--- config.mk ---
export PLATFORM = ihp-sg13g2
export DESIGN_NAME = pwrseq_multi
export DESIGN_NICKNAME = d
export VERILOG_FILES = /design/src/rtl/pwrseq_multi.sv
export SDC_FILE = /design/constraint.sdc
export NUM_CORES = 1
export LEC_CHECK = 0
export ABC_CLOCK_PERIOD_IN_PS = 4820
export BUFFER_PORTS_ARGS = -buffer_cell sg13g2_buf_2
export CAP_MARGIN = 20
export CORE_MARGIN = 22
export CORE_UTILIZATION = 38
export DETAILED_ROUTE_END_ITERATION = 6
export GPL_ROUTABILITY_DRIVEN = 0
export PLACE_DENSITY = 0.59
export RECOVER_POWER = 50
export SYNTH_ARGS = -nofsm -noshare
export SYNTH_HDL_FRONTEND = slang
export SYNTH_SLANG_ARGS = --single-unit
--- constraint.sdc ---
create_clock -name CLK_IN -period 4.82 [get_ports CLK_IN]
set_clock_uncertainty 0.1 [all_clocks]
set_input_delay 0.482 -clock CLK_IN [delete_from_list [all_inputs] [get_ports CLK_IN]]
set_output_delay 0.482 -clock CLK_IN [all_outputs]
set_load 0.005 [all_outputs]
--- src/rtl/pwrseq_multi.sv ---
// pwrseq_multi: N-rail power sequencer with fault classification, bounded retry and latched lockout
module pwrseq_multi #(
    parameter int RAIL_COUNT    = 8,
    parameter int COUNTER_SIZE  = 20,
    parameter int T_MAX_WAIT    = 825000,
    parameter int T_DELAY_ON    = 4125,
    parameter int T_DELAY_OFF   = 4125,
    parameter int T_RETRY       = 412500,
    parameter int RETRY_MAX     = 2,
    parameter bit EN_ACTIVE_LOW = 1'b1
) (
    input  logic                  CLK_IN,
    input  logic                  RST_N,
    input  logic [RAIL_COUNT-1:0] PGOOD_A,
    input  logic                  SYSEN_A,
    input  logic                  FAULT_CLR,
    output logic [RAIL_COUNT-1:0] EN,
    output logic                  SYSGOOD,
    output logic                  FAULT,
    output logic [1:0]            FAULT_TYPE,
    output logic [3:0]            FAULT_RAIL,
    output logic [RAIL_COUNT-1:0] FAULT_PGOOD,
    output logic [1:0]            RETRY_CNT,
    output logic                  LOCKOUT,
    output logic [3:0]            STATE
);
    typedef enum logic [3:0] {
        S_OFF       = 4'd0,
        S_STEP_ON   = 4'd1,
        S_WAIT_PG   = 4'd2,
        S_DELAY_ON  = 4'd3,
        S_ON        = 4'd4,
        S_STEP_OFF  = 4'd5,
        S_DELAY_OFF = 4'd6,
        S_FAULT_OFF = 4'd7,
        S_HOLDOFF   = 4'd8,
        S_LOCKOUT   = 4'd9
    } state_t;

    localparam logic [COUNTER_SIZE-1:0] LIM_WAIT  = COUNTER_SIZE'(T_MAX_WAIT);
    localparam logic [COUNTER_SIZE-1:0] LIM_ON    = COUNTER_SIZE'(T_DELAY_ON);
    localparam logic [COUNTER_SIZE-1:0] LIM_OFF   = COUNTER_SIZE'(T_DELAY_OFF);
    localparam logic [COUNTER_SIZE-1:0] LIM_RETRY = COUNTER_SIZE'(T_RETRY);
    localparam logic [3:0]              LAST      = 4'(RAIL_COUNT - 1);
    localparam logic [1:0]              RMAX      = 2'(RETRY_MAX);

    state_t                  state, state_nx;
    logic [RAIL_COUNT-1:0]   pg_m, pg, en_r, idx_bit, lost;
    logic                    sys_m, sysen, pg_idx;
    logic [3:0]              idx, f_rail;
    logic [1:0]              f_type;
    logic [COUNTER_SIZE-1:0] timer;

    function automatic logic [3:0] lowest(input logic [RAIL_COUNT-1:0] m);
        lowest = '0;
        for (int i = RAIL_COUNT - 1; i >= 0; i--)
            if (m[i]) lowest = 4'(i);
    endfunction

    assign idx_bit = RAIL_COUNT'(1) << idx;
    assign pg_idx  = |(pg & idx_bit);
    // While waiting on rail IDX only the rails below it must already be good
    assign lost    = en_r & ~pg & ((state == S_WAIT_PG) ? idx_bit - RAIL_COUNT'(1) : '1);
    assign EN      = EN_ACTIVE_LOW ? ~en_r : en_r;
    assign LOCKOUT = state == S_LOCKOUT;
    assign STATE   = state;

    // Two-flop synchronisers for the asynchronous PGOOD and SYSEN inputs
    always_ff @(posedge CLK_IN or negedge RST_N)
        if (!RST_N) begin
            {pg, pg_m}     <= '0;
            {sysen, sys_m} <= '0;
        end else begin
            {pg, pg_m}     <= {pg_m, PGOOD_A};
            {sysen, sys_m} <= {sys_m, SYSEN_A};
        end

    // Next-state decode; a classified fault overrides every other transition
    always_comb begin
        state_nx = state;
        f_type   = 2'b00;
        f_rail   = '0;
        case (state)
            S_OFF:       if (sysen && !FAULT) state_nx = S_STEP_ON;
            S_STEP_ON:   state_nx = S_WAIT_PG;
            S_WAIT_PG:
                if (|lost) begin
                    f_type = 2'b10;
                    f_rail = lowest(lost);
                end else if (timer == LIM_WAIT && !pg_idx) begin
                    f_type = 2'b01;
                    f_rail = idx;
                end else if (pg_idx) state_nx = (idx == LAST) ? S_ON : S_DELAY_ON;
                else if (!sysen) state_nx = S_STEP_OFF;
            S_DELAY_ON:
                if (|lost) begin
                    f_type = 2'b10;
                    f_rail = lowest(lost);
                end else if (!sysen) state_nx = S_STEP_OFF;
                else if (timer == LIM_ON) state_nx = S_STEP_ON;
            S_ON:
                if (|lost) begin
                    f_type = 2'b11;
                    f_rail = lowest(lost);
                end else if (!sysen) state_nx = S_STEP_OFF;
            S_STEP_OFF:  state_nx = (idx == 4'd0) ? S_OFF : S_DELAY_OFF;
            S_DELAY_OFF: if (timer == LIM_OFF) state_nx = S_STEP_OFF;
            S_FAULT_OFF: if (en_r == '0) state_nx = (RETRY_CNT < RMAX) ? S_HOLDOFF : S_LOCKOUT;
            S_HOLDOFF:   state_nx = !sysen ? S_OFF : (timer == LIM_RETRY) ? S_STEP_ON : S_HOLDOFF;
            S_LOCKOUT:   if (FAULT_CLR && !sysen) state_nx = S_OFF;
            default:     state_nx = S_OFF;
        endcase
        if (f_type != 2'b00) state_nx = S_FAULT_OFF;
    end

    // State register and shared timer, cleared on every state change and saturating at all-ones
    always_ff @(posedge CLK_IN or negedge RST_N)
        if (!RST_N) begin
            state <= S_OFF;
            timer <= '0;
        end else begin
            state <= state_nx;
            timer <= (state_nx != state) ? '0 : (&timer) ? timer : timer + COUNTER_SIZE'(1);
        end

    // Rail index and enable vector; fault shutdown drops the top rail every cycle
    always_ff @(posedge CLK_IN or negedge RST_N)
        if (!RST_N) begin
            idx  <= '0;
            en_r <= '0;
        end else
            case (state)
                S_OFF, S_HOLDOFF: idx <= '0;
                S_STEP_ON:        en_r <= en_r | idx_bit;
                S_DELAY_ON:       if (state_nx == S_STEP_ON) idx <= idx + 4'd1;
                S_STEP_OFF, S_FAULT_OFF:
                    if (|en_r) begin
                        en_r <= en_r & ~idx_bit;
                        idx  <= (idx == 4'd0) ? idx : idx - 4'd1;
                    end
                S_LOCKOUT: begin
                    idx  <= '0;
                    en_r <= '0;
                end
                default: ;
            endcase

    // Fault record: the first classified fault is kept until an explicit clear
    always_ff @(posedge CLK_IN or negedge RST_N)
        if (!RST_N) begin
            FAULT       <= 1'b0;
            FAULT_TYPE  <= 2'b00;
            FAULT_RAIL  <= '0;
            FAULT_PGOOD <= '0;
        end else if ((state == S_LOCKOUT && state_nx == S_OFF) || (state == S_OFF && FAULT_CLR)) begin
            FAULT       <= 1'b0;
            FAULT_TYPE  <= 2'b00;
            FAULT_RAIL  <= '0;
            FAULT_PGOOD <= '0;
        end else if (f_type != 2'b00) begin
            FAULT <= 1'b1;
            if (FAULT_TYPE == 2'b00) begin
                FAULT_TYPE  <= f_type;
                FAULT_RAIL  <= f_rail;
                FAULT_PGOOD <= pg;
            end
        end else if (state == S_HOLDOFF && state_nx == S_STEP_ON) FAULT <= 1'b0;

    // Registered SYSGOOD and per-request retry counter
    always_ff @(posedge CLK_IN or negedge RST_N)
        if (!RST_N) begin
            SYSGOOD   <= 1'b0;
            RETRY_CNT <= 2'd0;
        end else begin
            SYSGOOD <= state == S_ON;
            if ((state == S_OFF && !sysen) || (state == S_LOCKOUT && state_nx == S_OFF)) RETRY_CNT <= 2'd0;
            else if (state == S_HOLDOFF && state_nx == S_STEP_ON && RETRY_CNT != RMAX) RETRY_CNT <= RETRY_CNT + 2'd1;
        end
endmodule

# == Yosys cells after proc, flatten, opt, wreduce, memory -nomap -nowiden ==
# Cells that the tools add are included.
# totals
reg_bits,72
inputBits,12
output_inout_bits,31
# classes
n_reduce_logical,35
shifts,1
n_lt_le_gt_ge,1
addsub,5
mux,59
n_bitwise,8
n_eq_ne,20
# op_table
op,n
$mux W4,31
$mux W20,2
$mux W8,5
$pmux W4 S10,1
$and A8 B8 Y8,4
$not A8 Y8,3
$pmux W8 S3,1
$reduce_or A8 Y1,3
$add A20 B1 Y20 const B,1
$eq A20 B13 Y1 const B,1
$eq A20 B19 Y1 const B,1
$eq A20 B20 Y1 const B,1
$eq A4 B3 Y1 const B,5
$reduce_and A20 Y1,1
$mux W2,8
$logic_not A4 Y1,3
$pmux W4 S3,1
$ne A2 B2 Y1 const B,5
$mux W3,3
$reduce_bool A3 Y1,3
$eq A4 B1 Y1 const B,2
$eq A4 B2 Y1 const B,2
$eq A4 B4 Y1 const B,2
$logic_and A1 B1 Y1,8
other kinds (20),32

# == Depth between registers and ports, before layout ==
# Gate-level depths: netlist of the first run.
# depth
ltp_word,17
mapped_depth,14
ltp_nobuf,10

# == Worst setup path after synthesis of the first run ==
# OpenSTA, ideal clock, no wires.
# synth_timing
path_kind,flip-flop to flip-flop
startpoint,reg state[2] (netlist: STATE[2])
endpoint,reg timer[14]
path_buffers,5
stages_incl_launch_ff,15
setup_slack_ns,2.782
t_arrival_ns,1.813
setup_time_ns,0.125
path_cell_list,dfrbpq_1 -> buf_4 -> or2_1 -> buf_4 -> nor4_2 -> a22oi_1 -> or4_1 -> buf_4 -> or4_1 -> and4_1 -> buf_2 -> xnor2_1 -> or4_1 -> buf_4 -> nor3_2
# synth_between
elab_chain_cells,10
elab_cells_between_ends,35
cone_classes,eq/ne (11); mux (20); bitwise (1); reduce/logical (3)
# synth_rtl
item,line_no,rtl
start: declaration,47,"state_t state, state_nx;"
start signal: assignment,122,state <= state_nx;
$eq A4 B2 Y1,"63, 83",
$mux W8,63,assign lost = en_r & ~pg & ((state == S_WAIT_PG) ? idx_bit - RAIL_COUNT'(1) : '1);
$and A8 B8 Y8,63,
$reduce_or A8 Y1,"87, 96, 102",
"$mux W2, on equally long branches","102, 87, 96",
$pmux W2 S3,83,case (state)
$reduce_bool A2 Y1,113,if (f_type != 2'b00) state_nx = S_FAULT_OFF;
$mux W4,113,
$ne A4 B4 Y1 (*),123,timer <= (state_nx != state) ? '0 : (&timer) ? timer : timer + COUNTER_SIZE'(1);
$ne A2 B2 Y1 (no line) or $mux W20 (tied branches),n/a,
end signal: assignment,123,
end: declaration,52,logic [COUNTER_SIZE-1:0] timer;
# Every way passes the cells marked *; elsewhere a longest branch is shown, timed or not.
# A chain may end at the register's enable or synchronous reset.

# == Worst setup path in the final report of the first run ==
# layout_timing
startpoint,reg timer[16]
endpoint,reg timer[14]
# layout_between
elab_chain_cells,9
elab_cells_between_ends,22
cone_classes,eq/ne (5); mux (14); reduce/logical (3)
# layout_rtl
item,line_no,rtl
$eq A20 B20 Y1,90,end else if (timer == LIM_WAIT && !pg_idx) begin
$logic_and A1 B1 Y1,90,
$mux W1,90,
$mux W2,87,if (|lost) begin
$pmux W2 S3,83,
$reduce_bool A2 Y1,113,
$mux W4,113,
$ne A4 B4 Y1,123,
$ne A2 B2 Y1 (no line) or $mux W20 (tied branches),n/a,
# Parallel ways exist; a longest one is shown, timed or not.

==> results of run 1 <==
-- flip-flops by register name (all words and copies together) (netlist names), 2 cells and up --
name,count
timer,20
FAULT_PGOOD,8
en_r,8
pg,8
pg_m,8
FAULT_RAIL,4
STATE,4
idx,4
FAULT_TYPE,2
RETRY_CNT,2
-- cell type report --
cell class	instances	area [µm²]	share of cell area, %
flip-flops and latches	72	3530	41.6
clock inverters	8	43.5	0.514
repair buffers	72	548	6.47
clock buffers	17	749	8.85
multi-input cells	336	3480	41.1
inverters	22	122	1.43
-- through the flow --
step                      instances  power (µW)  cell area, µm²
after floorplan                 464        1610            7490
after global placement          502        1830            7730
after detailed placement        502        1840            7730
after CTS                       527        2560            8520
after global routing            527        2660            8470
final                           527        2520            8470
-- power groups by stage --
stage | logic, µW | clock network, µW | registers (µW)
finish | 738 | 706 | 1080
global route | 820 | 744 | 1090
CTS | 762 | 719 | 1080
detailed placement | 756 | 0 | 1090
global placement | 750 | 0 | 1080
floorplan | 584 | 0 | 1020
-- cell usage in the layout, fill, tap and decap left out, types with 10 or more instances in the layout --
cell type / n
nor2_1: 48
mux2_1: 18
buf_1: 58
inv_1: 29
a221oi_1: 10
and2_1: 13
buf_16: 16
a21oi_1: 33
nor2b_1: 28
nand3_1: 15
buf_2: 14
o21ai_1: 30
dfrbpq_1: 72
nand2b_1: 19
nand2_1: 30
-- critical path, delay by kind of cell, from the launching register on --
| family | cells | cell delay, ns |
|---|---|---|
| and+or+nand+nor | 6 | 1.45 |
| DFF | 1 | 0.21 |
| AOI/OAI and AO/OA | 3 | 0.43 |
| buffers and inverters | 2 | 0.35 |
-- how the worst max path moves through the flow --
| stage | from | to | slack, ns | cells after the start |
|---|---|---|---|---|
| after global routing | idx[1]$_DFFE_PN0P_ | timer[14]$_DFFE_PN0P_ | 1.99 | 12 |
| after detailed placement | timer[16]$_DFFE_PN0P_ | timer[14]$_DFFE_PN0P_ | 2.20 | 11 |
| after global placement | idx[1]$_DFFE_PN0P_ | timer[14]$_DFFE_PN0P_ | 2.24 | 12 |
| after CTS | timer[16]$_DFFE_PN0P_ | timer[14]$_DFFE_PN0P_ | 2.18 | 11 |
| final | timer[16]$_DFFE_PN0P_ | timer[14]$_DFFE_PN0P_ | 2.17 | 11 |
| after floorplan | STATE[2]$_DFF_PN0_ | timer[14]$_DFFE_PN0P_ | 2.78 | 14 |
-- Yosys cell counts --
cell       n  area share, %
mux4_1     1           0.51
dfrbpq_1  72             47
nor4_1     8            1.2
inv_2      1          0.097
xnor2_1    7            1.4
buf_4     10            1.9
nand4_1    7            1.0
xor2_1     7            1.4
and3_1     2           0.34
or4_1      5           0.97
and2_1    13            1.6
nor2_1    48            4.7
inv_1     21            1.5
nand3_1   15            1.8
buf_1     12            1.2
and4_1     6            1.2
nand3b_1   4           0.68
nand2b_2   1           0.19
buf_2     11            1.3
nor3_2     2           0.44
a22oi_1    9            1.3
buf_8      1           0.32
or3_1      3           0.51
nor2b_1   28            3.4
or2_1      9            1.1
o21ai_1   30            3.6
nor4_2     5            1.5
mux2_1    18            4.4
nand2_1   30            2.9
nor3_1     7           0.85
a21o_1     9            1.5
nand2b_1  19            2.3
a21oi_1   33            4.0
a221oi_1  10            1.9
-- cell families after synthesis --
kind of cell,Yosys count,synth area share (%)
multiplexers,19,4.87
AO/OA/AOI/OAI,91,12.4
flip-flops,72,47.1
XOR/XNOR,14,2.71
buffers and inverters,56,6.37
AND/OR/NAND/NOR,212,26.5
-- per-layer routing --
metal / routed length (µm) / vias up / track usage (%) / part of all wire (%)
Metal1: - / 1782 / - / -
Metal2: 7580 / 1624 / 15.4 / 50
Metal3: 6850 / 83 / 9.94 / 46
Metal4: 560 / 3 / 0 / 3.7
Metal5: 20 / - / 0 / 0.13
==> run summary, run 1 <==
The highest net fanout along the worst path came out at 8. The number of buffers added to fix hold violations after cts is 0. For this design the static power due to leakage is 0.705 µW. For flop-to-flop paths, the worst setup slack is 2.17 ns. The clock network fraction of total power is 28.0%.

The power per cell area is 297 nW/µm². The die outline area is 34000 µm². The number of setup buffers added after CTS is 0.

The sink count of the clock tree is 72. For the worst setup path, the data required time is 4.89 ns. The number of placement rows came out at 36. The instance count along the most critical hold path is 0.

The net count after synthesis is 476. Traced cell by cell, the critical path runs through or4_1 > nor4_2 > nand4_1 > o21ai_1 > a221oi_1 > nor4_2 > a21oi_1 > or4_1 > buf_1 > buf_1 > nor3_2. The worst setup path is of the register to register kind. The effective utilization at floorplan came out at 39.3%.

After technology mapping, the gate count stands at 464. The area growth from synthesis to layout is 13.2%. The worst hold path begins at sys_m$_DFF_PN0_. The library cell used as clock root buffer is buf_8. The worst register-to-register path begins at timer[16]$_DFFE_PN0P_. The fraction of final layout cells with drive strength greater than 1 came out at 7.59%. The share of total power dissipated in combinational logic is 29.3%. The terminus of the critical flop-to-flop path is timer[14]$_DFFE_PN0P_.

The first-pass GRT wire length is 23700 µm. The analysis attributes to net switching a power of 723 µW. The slowest stage of the critical path belongs to the cell nor4_2.

The part of the cycle the worst path needs is 54.9%. The final core utilization is 44.4%. The final setup violation count is 0. The worst hold path belongs to the class register to register. The worst-case setup margin in the final layout is 2.17 ns. The largest net degree at the start of global routing is 17. The synthesis warning total is 1. On the final layout, the worst hold slack is 0.0915 ns. The total overflow reported by the global router is 0. Setup repair after global routing left no endpoint under its margin. Summing the sequential cell areas from Yosys gives 47.1% of the chip area. The number of antenna violations at the first check in global routing came out at 0.

The internal power summed over all cells is 1800 µW. The number of max-fanout violations in the final report is 1. The worst IR drop on VDD is 24.0 mV.

STA classifies the critical path startpoint as a register. The flow inserted 0 tap cells. The count of different cell masters after synthesis came out at 34. The core area came out at 19100 µm².

After clock tree synthesis, the clock-pin slew on the worst setup and hold paths is 0.03 ns. The final reports fail on fanout limit. The number of diodes is 0. The post-cts resize count came out at 0. From left edge to right edge, the die measures 184 µm.

The vertical extent of the die came out at 184 µm. The clock tree buffer depth came out at 2. The worst stage delay on the critical path came out at 0.33 ns. STA classifies the critical path endpoint as a register. The worst-case setup slack after placement is 2.20 ns. The arrival time of data at the critical path endpoint is 2.72 ns.

The synthesized area is 7490 µm². The final-layout setup total negative slack is 0 ns. The minimum clock period after layout is 2.65 ns. In this run switching power makes up 28.7% of total power. The aggregate global-route resource usage came out at 6.18%. The routed wire length came out at 15000 µm.

The iteration-0 DRC count of the detailed router is 288. The worst relative slew slack came out at 87.0%. Summed over all nets, the half-perimeter wirelength after detailed placement is 11600 µm. After detailed routing, the number of remaining DRC violations is 0. The average via count per standard cell came out at 6.63.

The hold violation total from the final report came to 0. The max-cap check violation count is 0. The count of vias placed by the detailed router is 3492. The worst-case reg-to-reg path depth is 11. The achievable frequency is 378 MHz. The via count of the first global-routing pass came out at 3574. After synthesis the netlist holds a flip-flop and latch count of 72.

The average instance in the mapped netlist occupies 16.1 µm². Input and output buffers added on the ports amount to 42. The number of slew-limit violations in the final report was 0. The final layout contains 533 nets. The first TritonRoute pass finished after 4 iterations. In this run, flip-flops and latches consume 42.7% of the power. CTS built an H-tree with a depth of 4. At the pin with the least slew margin, the transition time is 0.327 ns. The clock tree from TritonCTS is built. The number of buffers created by CTS is 17. The count of nets left with antenna violations once routing finished came out at 0. The flow ran to the end, but the final reports show violations. The number of placed I/O pins came out at 43. The number of filler cells placed in the layout came out at 1164. Dividing the detail-routed wire length by the instance count gives 28.5 µm. The path with the worst hold slack has its endpoint at sysen$_DFF_PN0_. The clock reaches the later pin of the worst-skew pair after 0.29 ns.
Power figures use the tool's default switching activity.
==> run 2, diff against run 1 <==
Settings changed: ABC_CLOCK_PERIOD_IN_PS 4820 to 2600.
Clock period 4.82 ns to 2.6 ns, I/O delays scaled along.
==> run summary, run 2 (same netlist as run 1, synthesis figures left out) <==
The number of flip-flops under the largest register name came out at 20 (unchanged). The net switching power is 1380 µW (was 723 µW). The aggregate global-route resource usage is 6.35% (was 6.18%). The timing startpoint of the critical path is idx[1]$_DFFE_PN0P_ (was timer[16]$_DFFE_PN0P_). The switching part of the total power came out at 29.0% (was 28.7%). The average via count per standard cell came out at 6.56 (was 6.63). The via count of the first global-routing pass came out at 3700 (was 3574). The number of antenna violations at the first check in global routing came out at 0 (unchanged).

The number of well taps is 0 (unchanged). The minimum clock period after layout was 2.36 ns (was 2.65 ns). The number of diodes is 0 (unchanged).

The number of buffers created by CTS is 17 (unchanged). The slack of the worst reg-to-reg path came out at 0.24 ns (was 2.17 ns). The post-cts resize count was 0 (unchanged). RSZ-0062 raised after global routing: no (unchanged). The worst-case setup slack after placement was 0.255 ns (was 2.20 ns). The most frequent standard cell in the layout excluding fill and tap cells was dfrbpq_1 (unchanged). The synthesis-to-layout area growth is 16.0% (was 13.2%). The number of nets at the end of the flow came out at 547 (was 533). The cell leakage power is 0.701 µW (was 0.705 µW). The type of element capturing the critical path was a register (unchanged). The sink count of the clock tree came out at 72 (unchanged).

The number of iterations in the first detailed-routing pass was 4 (unchanged). The number of slew-limit violations in the final report came out at 0 (unchanged). The worst hold path class is register to register (unchanged). Status: complete, but fails checks (unchanged).

The worst stage delay on the critical path came to 0.28 ns (was 0.33 ns). The clock tree buffer depth came out at 2 (unchanged). The max-cap check violation count was 0 (unchanged).

The total design power came out at 4740 µW (was 2520 µW). The worst-case reg-to-reg path depth is 11 (unchanged). The first-pass GRT wire length is 24400 µm (was 23700 µm). The routed wire length came out at 15400 µm (was 15000 µm). The internal power summed over all cells is 3370 µW (was 1800 µW). The critical path's most frequent cell is or3_1. The horizontal die dimension came out at 184 µm (unchanged). The part of the total power dissipated in combinational logic came out at 29.9% (was 29.3%). The largest net degree at the start of global routing is 17 (unchanged). The power per cell area came out at 546 nW/µm² (was 297 nW/µm²). The achievable frequency is 424 MHz (was 378 MHz). The transition time at the pin with the least slew margin was 0.296 ns (was 0.327 ns).

The core area is 19100 µm² (unchanged). The number of levels the H-tree was split into was 4 (unchanged). The arrival time of data at the critical path endpoint came out at 2.42 ns (was 2.72 ns). Cell chain of the critical path: buf_2 > o21ai_1 > a21oi_1 > or3_1 > or4_1 > nor4_2 > nor2_1 > or3_1 > buf_1 > mux2_1 > nor2b_1 (was or4_1 > nor4_2 > nand4_1 > o21ai_1 > a221oi_1 > nor4_2 > a21oi_1 > or4_1 > buf_1 > buf_1 > nor3_2).

The capturing instance or port of the critical path was FAULT_PGOOD[1]$_DFFE_PN0P_ (was timer[14]$_DFFE_PN0P_). The highest net fanout along the worst path is 8 (unchanged). The clock tree from TritonCTS was built (unchanged). The number of antenna-violating nets in the routed design came to 0 (unchanged). The number of input and output port buffers inserted is 42 (unchanged). The part of the cycle the worst path needs is 90.8% (was 54.9%).

The wire length per cell came to 28.4 µm (was 28.5 µm). The terminus of the critical flop-to-flop path is FAULT_PGOOD[1]$_DFFE_PN0P_ (was timer[14]$_DFFE_PN0P_). The die outline area is 34000 µm² (unchanged). The CTS clock-pin slew for the worst setup and hold paths is 0.03 ns (about the same). The worst reg2reg path startpoint is idx[1]$_DFFE_PN0P_ (was timer[16]$_DFFE_PN0P_). The count of vias placed by the detailed router is 3547 (was 3492). The detailed placement HPWL came to 11800 µm (was 11600 µm). The sequential share of power came out at 42.1% (was 42.7%).

The fraction of final layout cells with drive strength greater than 1 was 10.7% (was 7.59%). Violations in the final reports: fanout limit (unchanged). The iteration-0 DRC count of the detailed router is 160 (was 288).

The required arrival time at the worst endpoint is 2.66 ns (was 4.89 ns). The worst-case setup margin in the final layout is 0.240 ns (was 2.17 ns). The worst relative slew slack is 88.2% (was 87.0%).

The number of placed I/O pins was 43 (unchanged). The number of placement rows is 36 (unchanged). The total overflow reported by the global router was 0 (unchanged). The detailed-route DRC error count came out at 0 (unchanged).

The path type of the worst setup path is register to register (unchanged). The largest register by flop count is timer (unchanged). The number of max-fanout violations in the final report came out at 1 (unchanged). The startpoint type of the worst setup path is a register (unchanged). The final setup violation count came to 0 (unchanged).

The worst IR drop on VDD came out at 3.41 mV (was 24.0 mV). The worst-path cell with the longest stage delay is nor4_2 (unchanged). The hold violation total from the final report came out at 0 (unchanged).

The effective utilization at floorplan is 39.3% (unchanged). The library cell used as clock root buffer is buf_8 (unchanged). Commonest non-fill, non-tap cells in the layout: dfrbpq_1, nor2_1, buf_1 (was dfrbpq_1, buf_1, nor2_1). The clock network fraction of total power is 27.9% (was 28.0%). The final-layout setup total negative slack is 0 ns (unchanged). The source-to-sink clock delay at the later pin of the worst-skew pair came out at 0.29 ns (about the same). The vertical extent of the die came out at 184 µm (unchanged).
## run 2: layout make-up
class	instances	area, µm²
clock inverter	8	43.5
inverter	22	122
clock buffer	17	749
timing repair buffer	86	764
multi-input combinational	336	3480
sequential	72	3530
fill	1135	10400
## run 2: stage by stage
stage	instance area, µm²	util, %	hold slack (ns)	cells
finish	8690	45.5	0.0919	541
global route	8690	45.5	0.0954	541
CTS	8710	45.7	0.0782	541
detailed placement	7770	40.7	0.0842	507
global placement	7770	40.7	0.0839	507
floorplan	7490	-	0.0836	464
## run 2: metal layers
metal / share of wire (%) / wire (µm) / global-route usage, % / vias to the layer above
Metal5: 0.13 / 20 / 0 / -
Metal1: - / - / - / 1807
Metal3: 46 / 7090 / 10.5 / 103
Metal2: 50 / 7610 / 15.5 / 1635
Metal4: 4.2 / 641 / 0 / 2
## run 2: worst min-delay path by stage
stage,startpoint,endpoint,slack [ns],cells past startpoint
after floorplan,pg_m[0]$_DFF_PN0_,pg[0]$_DFF_PN0_,0.08,0
after global placement,pg_m[6]$_DFF_PN0_,pg[6]$_DFF_PN0_,0.08,0
after detailed placement,pg_m[0]$_DFF_PN0_,pg[0]$_DFF_PN0_,0.08,0
after CTS,RST_N,pg_m[3]$_DFF_PN0_,0.08,1
after global routing,pg_m[2]$_DFF_PN0_,pg[2]$_DFF_PN0_,0.1,0
final,pg_m[4]$_DFF_PN0_,pg[4]$_DFF_PN0_,0.09,0
## run 2: critical path, delay by kind of cell, from the launching register on
family	cells	cell delay, ns
compound gates	2	0.24
buf+inv	2	0.35
flops	1	0.22
simple gates	6	1.14
mux	1	0.18
## run 2: what timing repair did
| item | in CTS | in global routing |
|---|---|---|
| setup buffers | 0 | 0 |
| hold buffers | 9 | 0 |
| setup endpoints to repair | 0 | 0 |
| endpoints found under the hold margin | 9 | 0 |
## run 2: power groups by stage
stage	logic [µW]	registers, µW	clock network [µW]
final	1420	2000	1330
after detailed placement	1420	2010	0
after floorplan	1080	1900	0
after CTS	1440	2010	1340
after global placement	1420	2010	0
after global routing	1580	2030	1390
==> run 3, diff against run 2 <==
Settings changed: ABC_AREA set to 1.
==> run summary, run 3 <==
The worst hold path class was register to register (unchanged). The post-cts resize count is 0 (unchanged). The number of storage elements in the synthesis netlist is 72 (unchanged). The required arrival time at the worst endpoint is 2.67 ns (was 2.66 ns).

The cell count after synthesis is 520 (was 464). The clock tree buffer depth came out at 2 (unchanged). The final core utilization was 45.9% (was 45.5%). The clock tree from TritonCTS is built (unchanged).

The cell accounting for the most synthesized area is dfrbpq_1 (unchanged). The total overflow reported by the global router was 0 (unchanged). The most frequent standard cell in the layout excluding fill and tap cells is nand2_1 (was dfrbpq_1). The sink count of the clock tree came to 72 (unchanged). The number of well taps is 0 (unchanged). The cell leakage power is 0.683 µW (was 0.701 µW). The number of nets at the end of the flow is 616 (was 547).

The number of input and output port buffers inserted was 42 (unchanged). The dominant cell by count in the synthesized netlist is nand2_1 (was dfrbpq_1). The effective utilization at floorplan is 39.1% (was 39.3%).

The number of iterations in the first detailed-routing pass is 4 (unchanged). The synthesis-to-layout area growth came out at 17.3% (was 16.0%). The number of slew-limit violations in the final report came to 0 (unchanged). The count of different cell masters after synthesis is 27 (was 34). The fraction of final layout cells with drive strength greater than 1 came out at 14.4% (was 10.7%). The worst relative slew slack came to 85.2% (was 88.2%). The number of flip-flops under the largest register name is 20 (unchanged). The count of vias placed by the detailed router came out at 3587 (was 3547). The cell total after placement is 571 (was 507). The number of levels the H-tree was split into came out at 4 (unchanged).

The largest net degree at the start of global routing is 17 (unchanged). The aggregate global-route resource usage was 6.05% (was 6.35%). The area of the multi-input gates is 3220 µm² (was 3480 µm²). The die outline area was 33800 µm² (was 34000 µm²).

The minimum clock period after layout came out at 2.29 ns (was 2.36 ns). The clock network fraction of total power came out at 28.9% (was 27.9%). The mean instance size in the synthesized netlist is 14.3 µm² (was 16.1 µm²). The final setup violation count came out at 0 (unchanged). The via count of the first global-routing pass is 3767 (was 3700). The detailed placement HPWL came out at 11700 µm (was 11800 µm).

The worst IR drop on VDD is 6.37 mV (was 3.41 mV). The hold violation total from the final report is 0 (unchanged). The wire length per cell is 23.8 µm (was 28.4 µm). The number of buffers created by CTS came out at 17 (unchanged). The iteration-0 DRC count of the detailed router came out at 127 (was 160). The path type of the worst setup path is register to register (unchanged).

The CTS clock-pin slew for the worst setup and hold paths is 0.03 ns (about the same). The type of element capturing the critical path is a register (unchanged). RSZ-0062 raised after global routing: no (unchanged).

The detailed-route DRC error count is 0 (unchanged). The max-cap check violation count came to 0 (unchanged). The net switching power came out at 1330 µW (was 1380 µW). The internal power summed over all cells was 3240 µW (was 3370 µW). The first-pass GRT wire length came out at 23300 µm (was 24400 µm). The routed wire length is 14500 µm (was 15400 µm). The power per cell area came to 523 nW/µm² (was 546 nW/µm²).

The startpoint type of the worst setup path is a register (unchanged). Status: complete, but fails checks (unchanged). The number of filler cells placed in the layout came out at 1187 (was 1135).

Commonest non-fill, non-tap cells in the layout: nand2_1, inv_1, dfrbpq_1 (was dfrbpq_1, nor2_1, buf_1). The top cell type's share of synthesized area is 47.4% (was 47.1%). The sequential element share of the synthesized area is 47.4% (was 47.1%). Most used standard cells in the synthesized netlist: nand2_1, inv_1, dfrbpq_1 (was dfrbpq_1, nor2_1, a21oi_1). The number of antenna-violating nets in the routed design was 0 (unchanged).

The final instance count without filler cells came to 610 (was 541). The total area of sequential cells is 3530 µm² (unchanged). Violations in the final reports: fanout limit (unchanged). The worst hold slack is 0.0886 ns (was 0.0919 ns). The number of placed I/O pins is 43 (unchanged).

The part of the total power dissipated in combinational logic is 29.3% (was 29.9%). The number of placement rows came out at 36 (unchanged). The synthesized area came out at 7440 µm² (was 7490 µm²). The arrival time of data at the critical path endpoint is 2.35 ns (was 2.42 ns). The library cell used as clock root buffer is buf_8 (unchanged). The largest register by flop count is timer (unchanged). The number of diodes came out at 0 (unchanged). The number of max-fanout violations in the final report is 1 (unchanged). The switching part of the total power came to 29.1% (was 29.0%). The source-to-sink clock delay at the later pin of the worst-skew pair came to 0.30 ns (was 0.29 ns). The vertical extent of the die came out at 184 µm (about the same).

The synthesis warning total was 1 (unchanged). The sequential share of power came to 41.8% (was 42.1%). The transition time at the pin with the least slew margin is 0.372 ns (was 0.296 ns). The highest net fanout along the worst path is 8 (unchanged). The final-layout setup total negative slack is 0 ns (unchanged). The achievable frequency is 437 MHz (was 424 MHz). Top post-synthesis cells by area: dfrbpq_1, nand2_1, inv_1 (was dfrbpq_1, nor2_1, mux2_1).

The core area is 19000 µm² (was 19100 µm²). The number of antenna violations at the first check in global routing came out at 0 (unchanged). The most frequently used flop master after synthesis is dfrbpq_1 (unchanged). The net count after synthesis came out at 532 (was 476). The horizontal die dimension is 184 µm (about the same). The average via count per standard cell is 5.88 (was 6.56). The part of the cycle the worst path needs is 88.0% (was 90.8%).
-- run 3: changes by cell type after synthesis, sizes merged, moves of 9 or more --
cell / before / now
a22oi: 9 / 0
nor2b: 28 / 8
a221oi: 10 / 1
nand3: 15 / 29
mux2: 18 / 0
or2: 9 / 0
and2: 13 / 1
nand2: 30 / 111
nor3: 9 / 30
xnor2: 7 / 20
nand2b: 20 / 5
buf: 34 / 17
inv: 22 / 77
nor2: 48 / 57
-- run 3: critical path, stage by stage, from the launching register on --
cell and delay, ns:
dfrbpq_1 0.21, nand2_2 0.10, nor2_2 0.09, nand2_2 0.07, nor2_2 0.08, nand2_2 0.07, nor2_2 0.08, nand2_2 0.09
nor2_2 0.08, nand3_1 0.12, inv_1 0.05, nand3_1 0.13, nor2_2 0.09, nand3_1 0.14, nor2_2 0.11, nand3_1 0.20
buf_2 0.17, buf_1 0.09, a21oi_1 0.06
-- run 3: worst paths after layout --
| check | startpoint | to | slack, ns | cells past startpoint |
|---|---|---|---|---|
| max in group asynchronous | RST_N | timer[1]$_DFFE_PN0P_ | 1.52 | 4 |
| worst min register to register | pg_m[4]$_DFF_PN0_ | pg[4]$_DFF_PN0_ | 0.09 | 0 |
| worst max register to register | timer[0]$_DFFE_PN0P_ | timer[2]$_DFFE_PN0P_ | 0.31 | 18 |
| worst min-delay path | pg_m[4]$_DFF_PN0_ | pg[4]$_DFF_PN0_ | 0.09 | 0 |
| min in group asynchronous | RST_N | en_r[1]$_DFFE_PN0P_ | 0.19 | 1 |
| worst max-delay path | timer[0]$_DFFE_PN0P_ | timer[2]$_DFFE_PN0P_ | 0.31 | 18 |
-- run 3: per-stage QoR --
stage                     setup WS [ns]  area [µm²]  power (µW)
after detailed placement          0.188        7750        3210
after global placement            0.292        7750        3220
after floorplan                   0.765        7440        2860
after CTS                         0.182        8690        4560
after global routing             0.0850        8720        4830
final                             0.312        8720        4560
-- run 3: power by group through the flow --
stage / Sequential (µW) / Clock, µW / Combinational [µW]
2_1_floorplan: 1870 / 0 / 989
3_3_place_gp: 1920 / 0 / 1300
3_5_place_dp: 1920 / 0 / 1290
4_1_cts: 1910 / 1340 / 1300
5_1_grt: 1930 / 1390 / 1510
6_report: 1910 / 1320 / 1340
-- run 3: area by class of cell --
| type | count | share of cell area [%] |
|---|---|---|
| inverters | 77 | 4.97 |
| clock inverters | 8 | 0.499 |
| flip-flops and latches | 72 | 40.4 |
| repair buffers | 82 | 8.65 |
| multi-input cells | 354 | 36.9 |
| clock buffers | 17 | 8.59 |
-- run 3: kinds of logic after synthesis --
kind of cell / share of synthesized area [%]
buf+inv: 9.34
xor+xnor: 3.90
flops: 47.4
simple gates: 30.5
compound gates: 8.81
-- run 3: routing by layer --
layer	track usage, %	share of wire (%)	routed length, µm
Metal2	14.0	50	7270
Metal3	10.5	48	6910
Metal5	0	0	0
Metal4	0.120	2.4	349
-- run 3: timing repair --
| action | 4_1_cts | 5_1_grt |
|---|---|---|
| hold buffers | 9 | 0 |
| setup buffers | 0 | 5 |
| endpoints found under the setup margin | 0 | 25 |
| hold endpoints to repair | 9 | 0 |
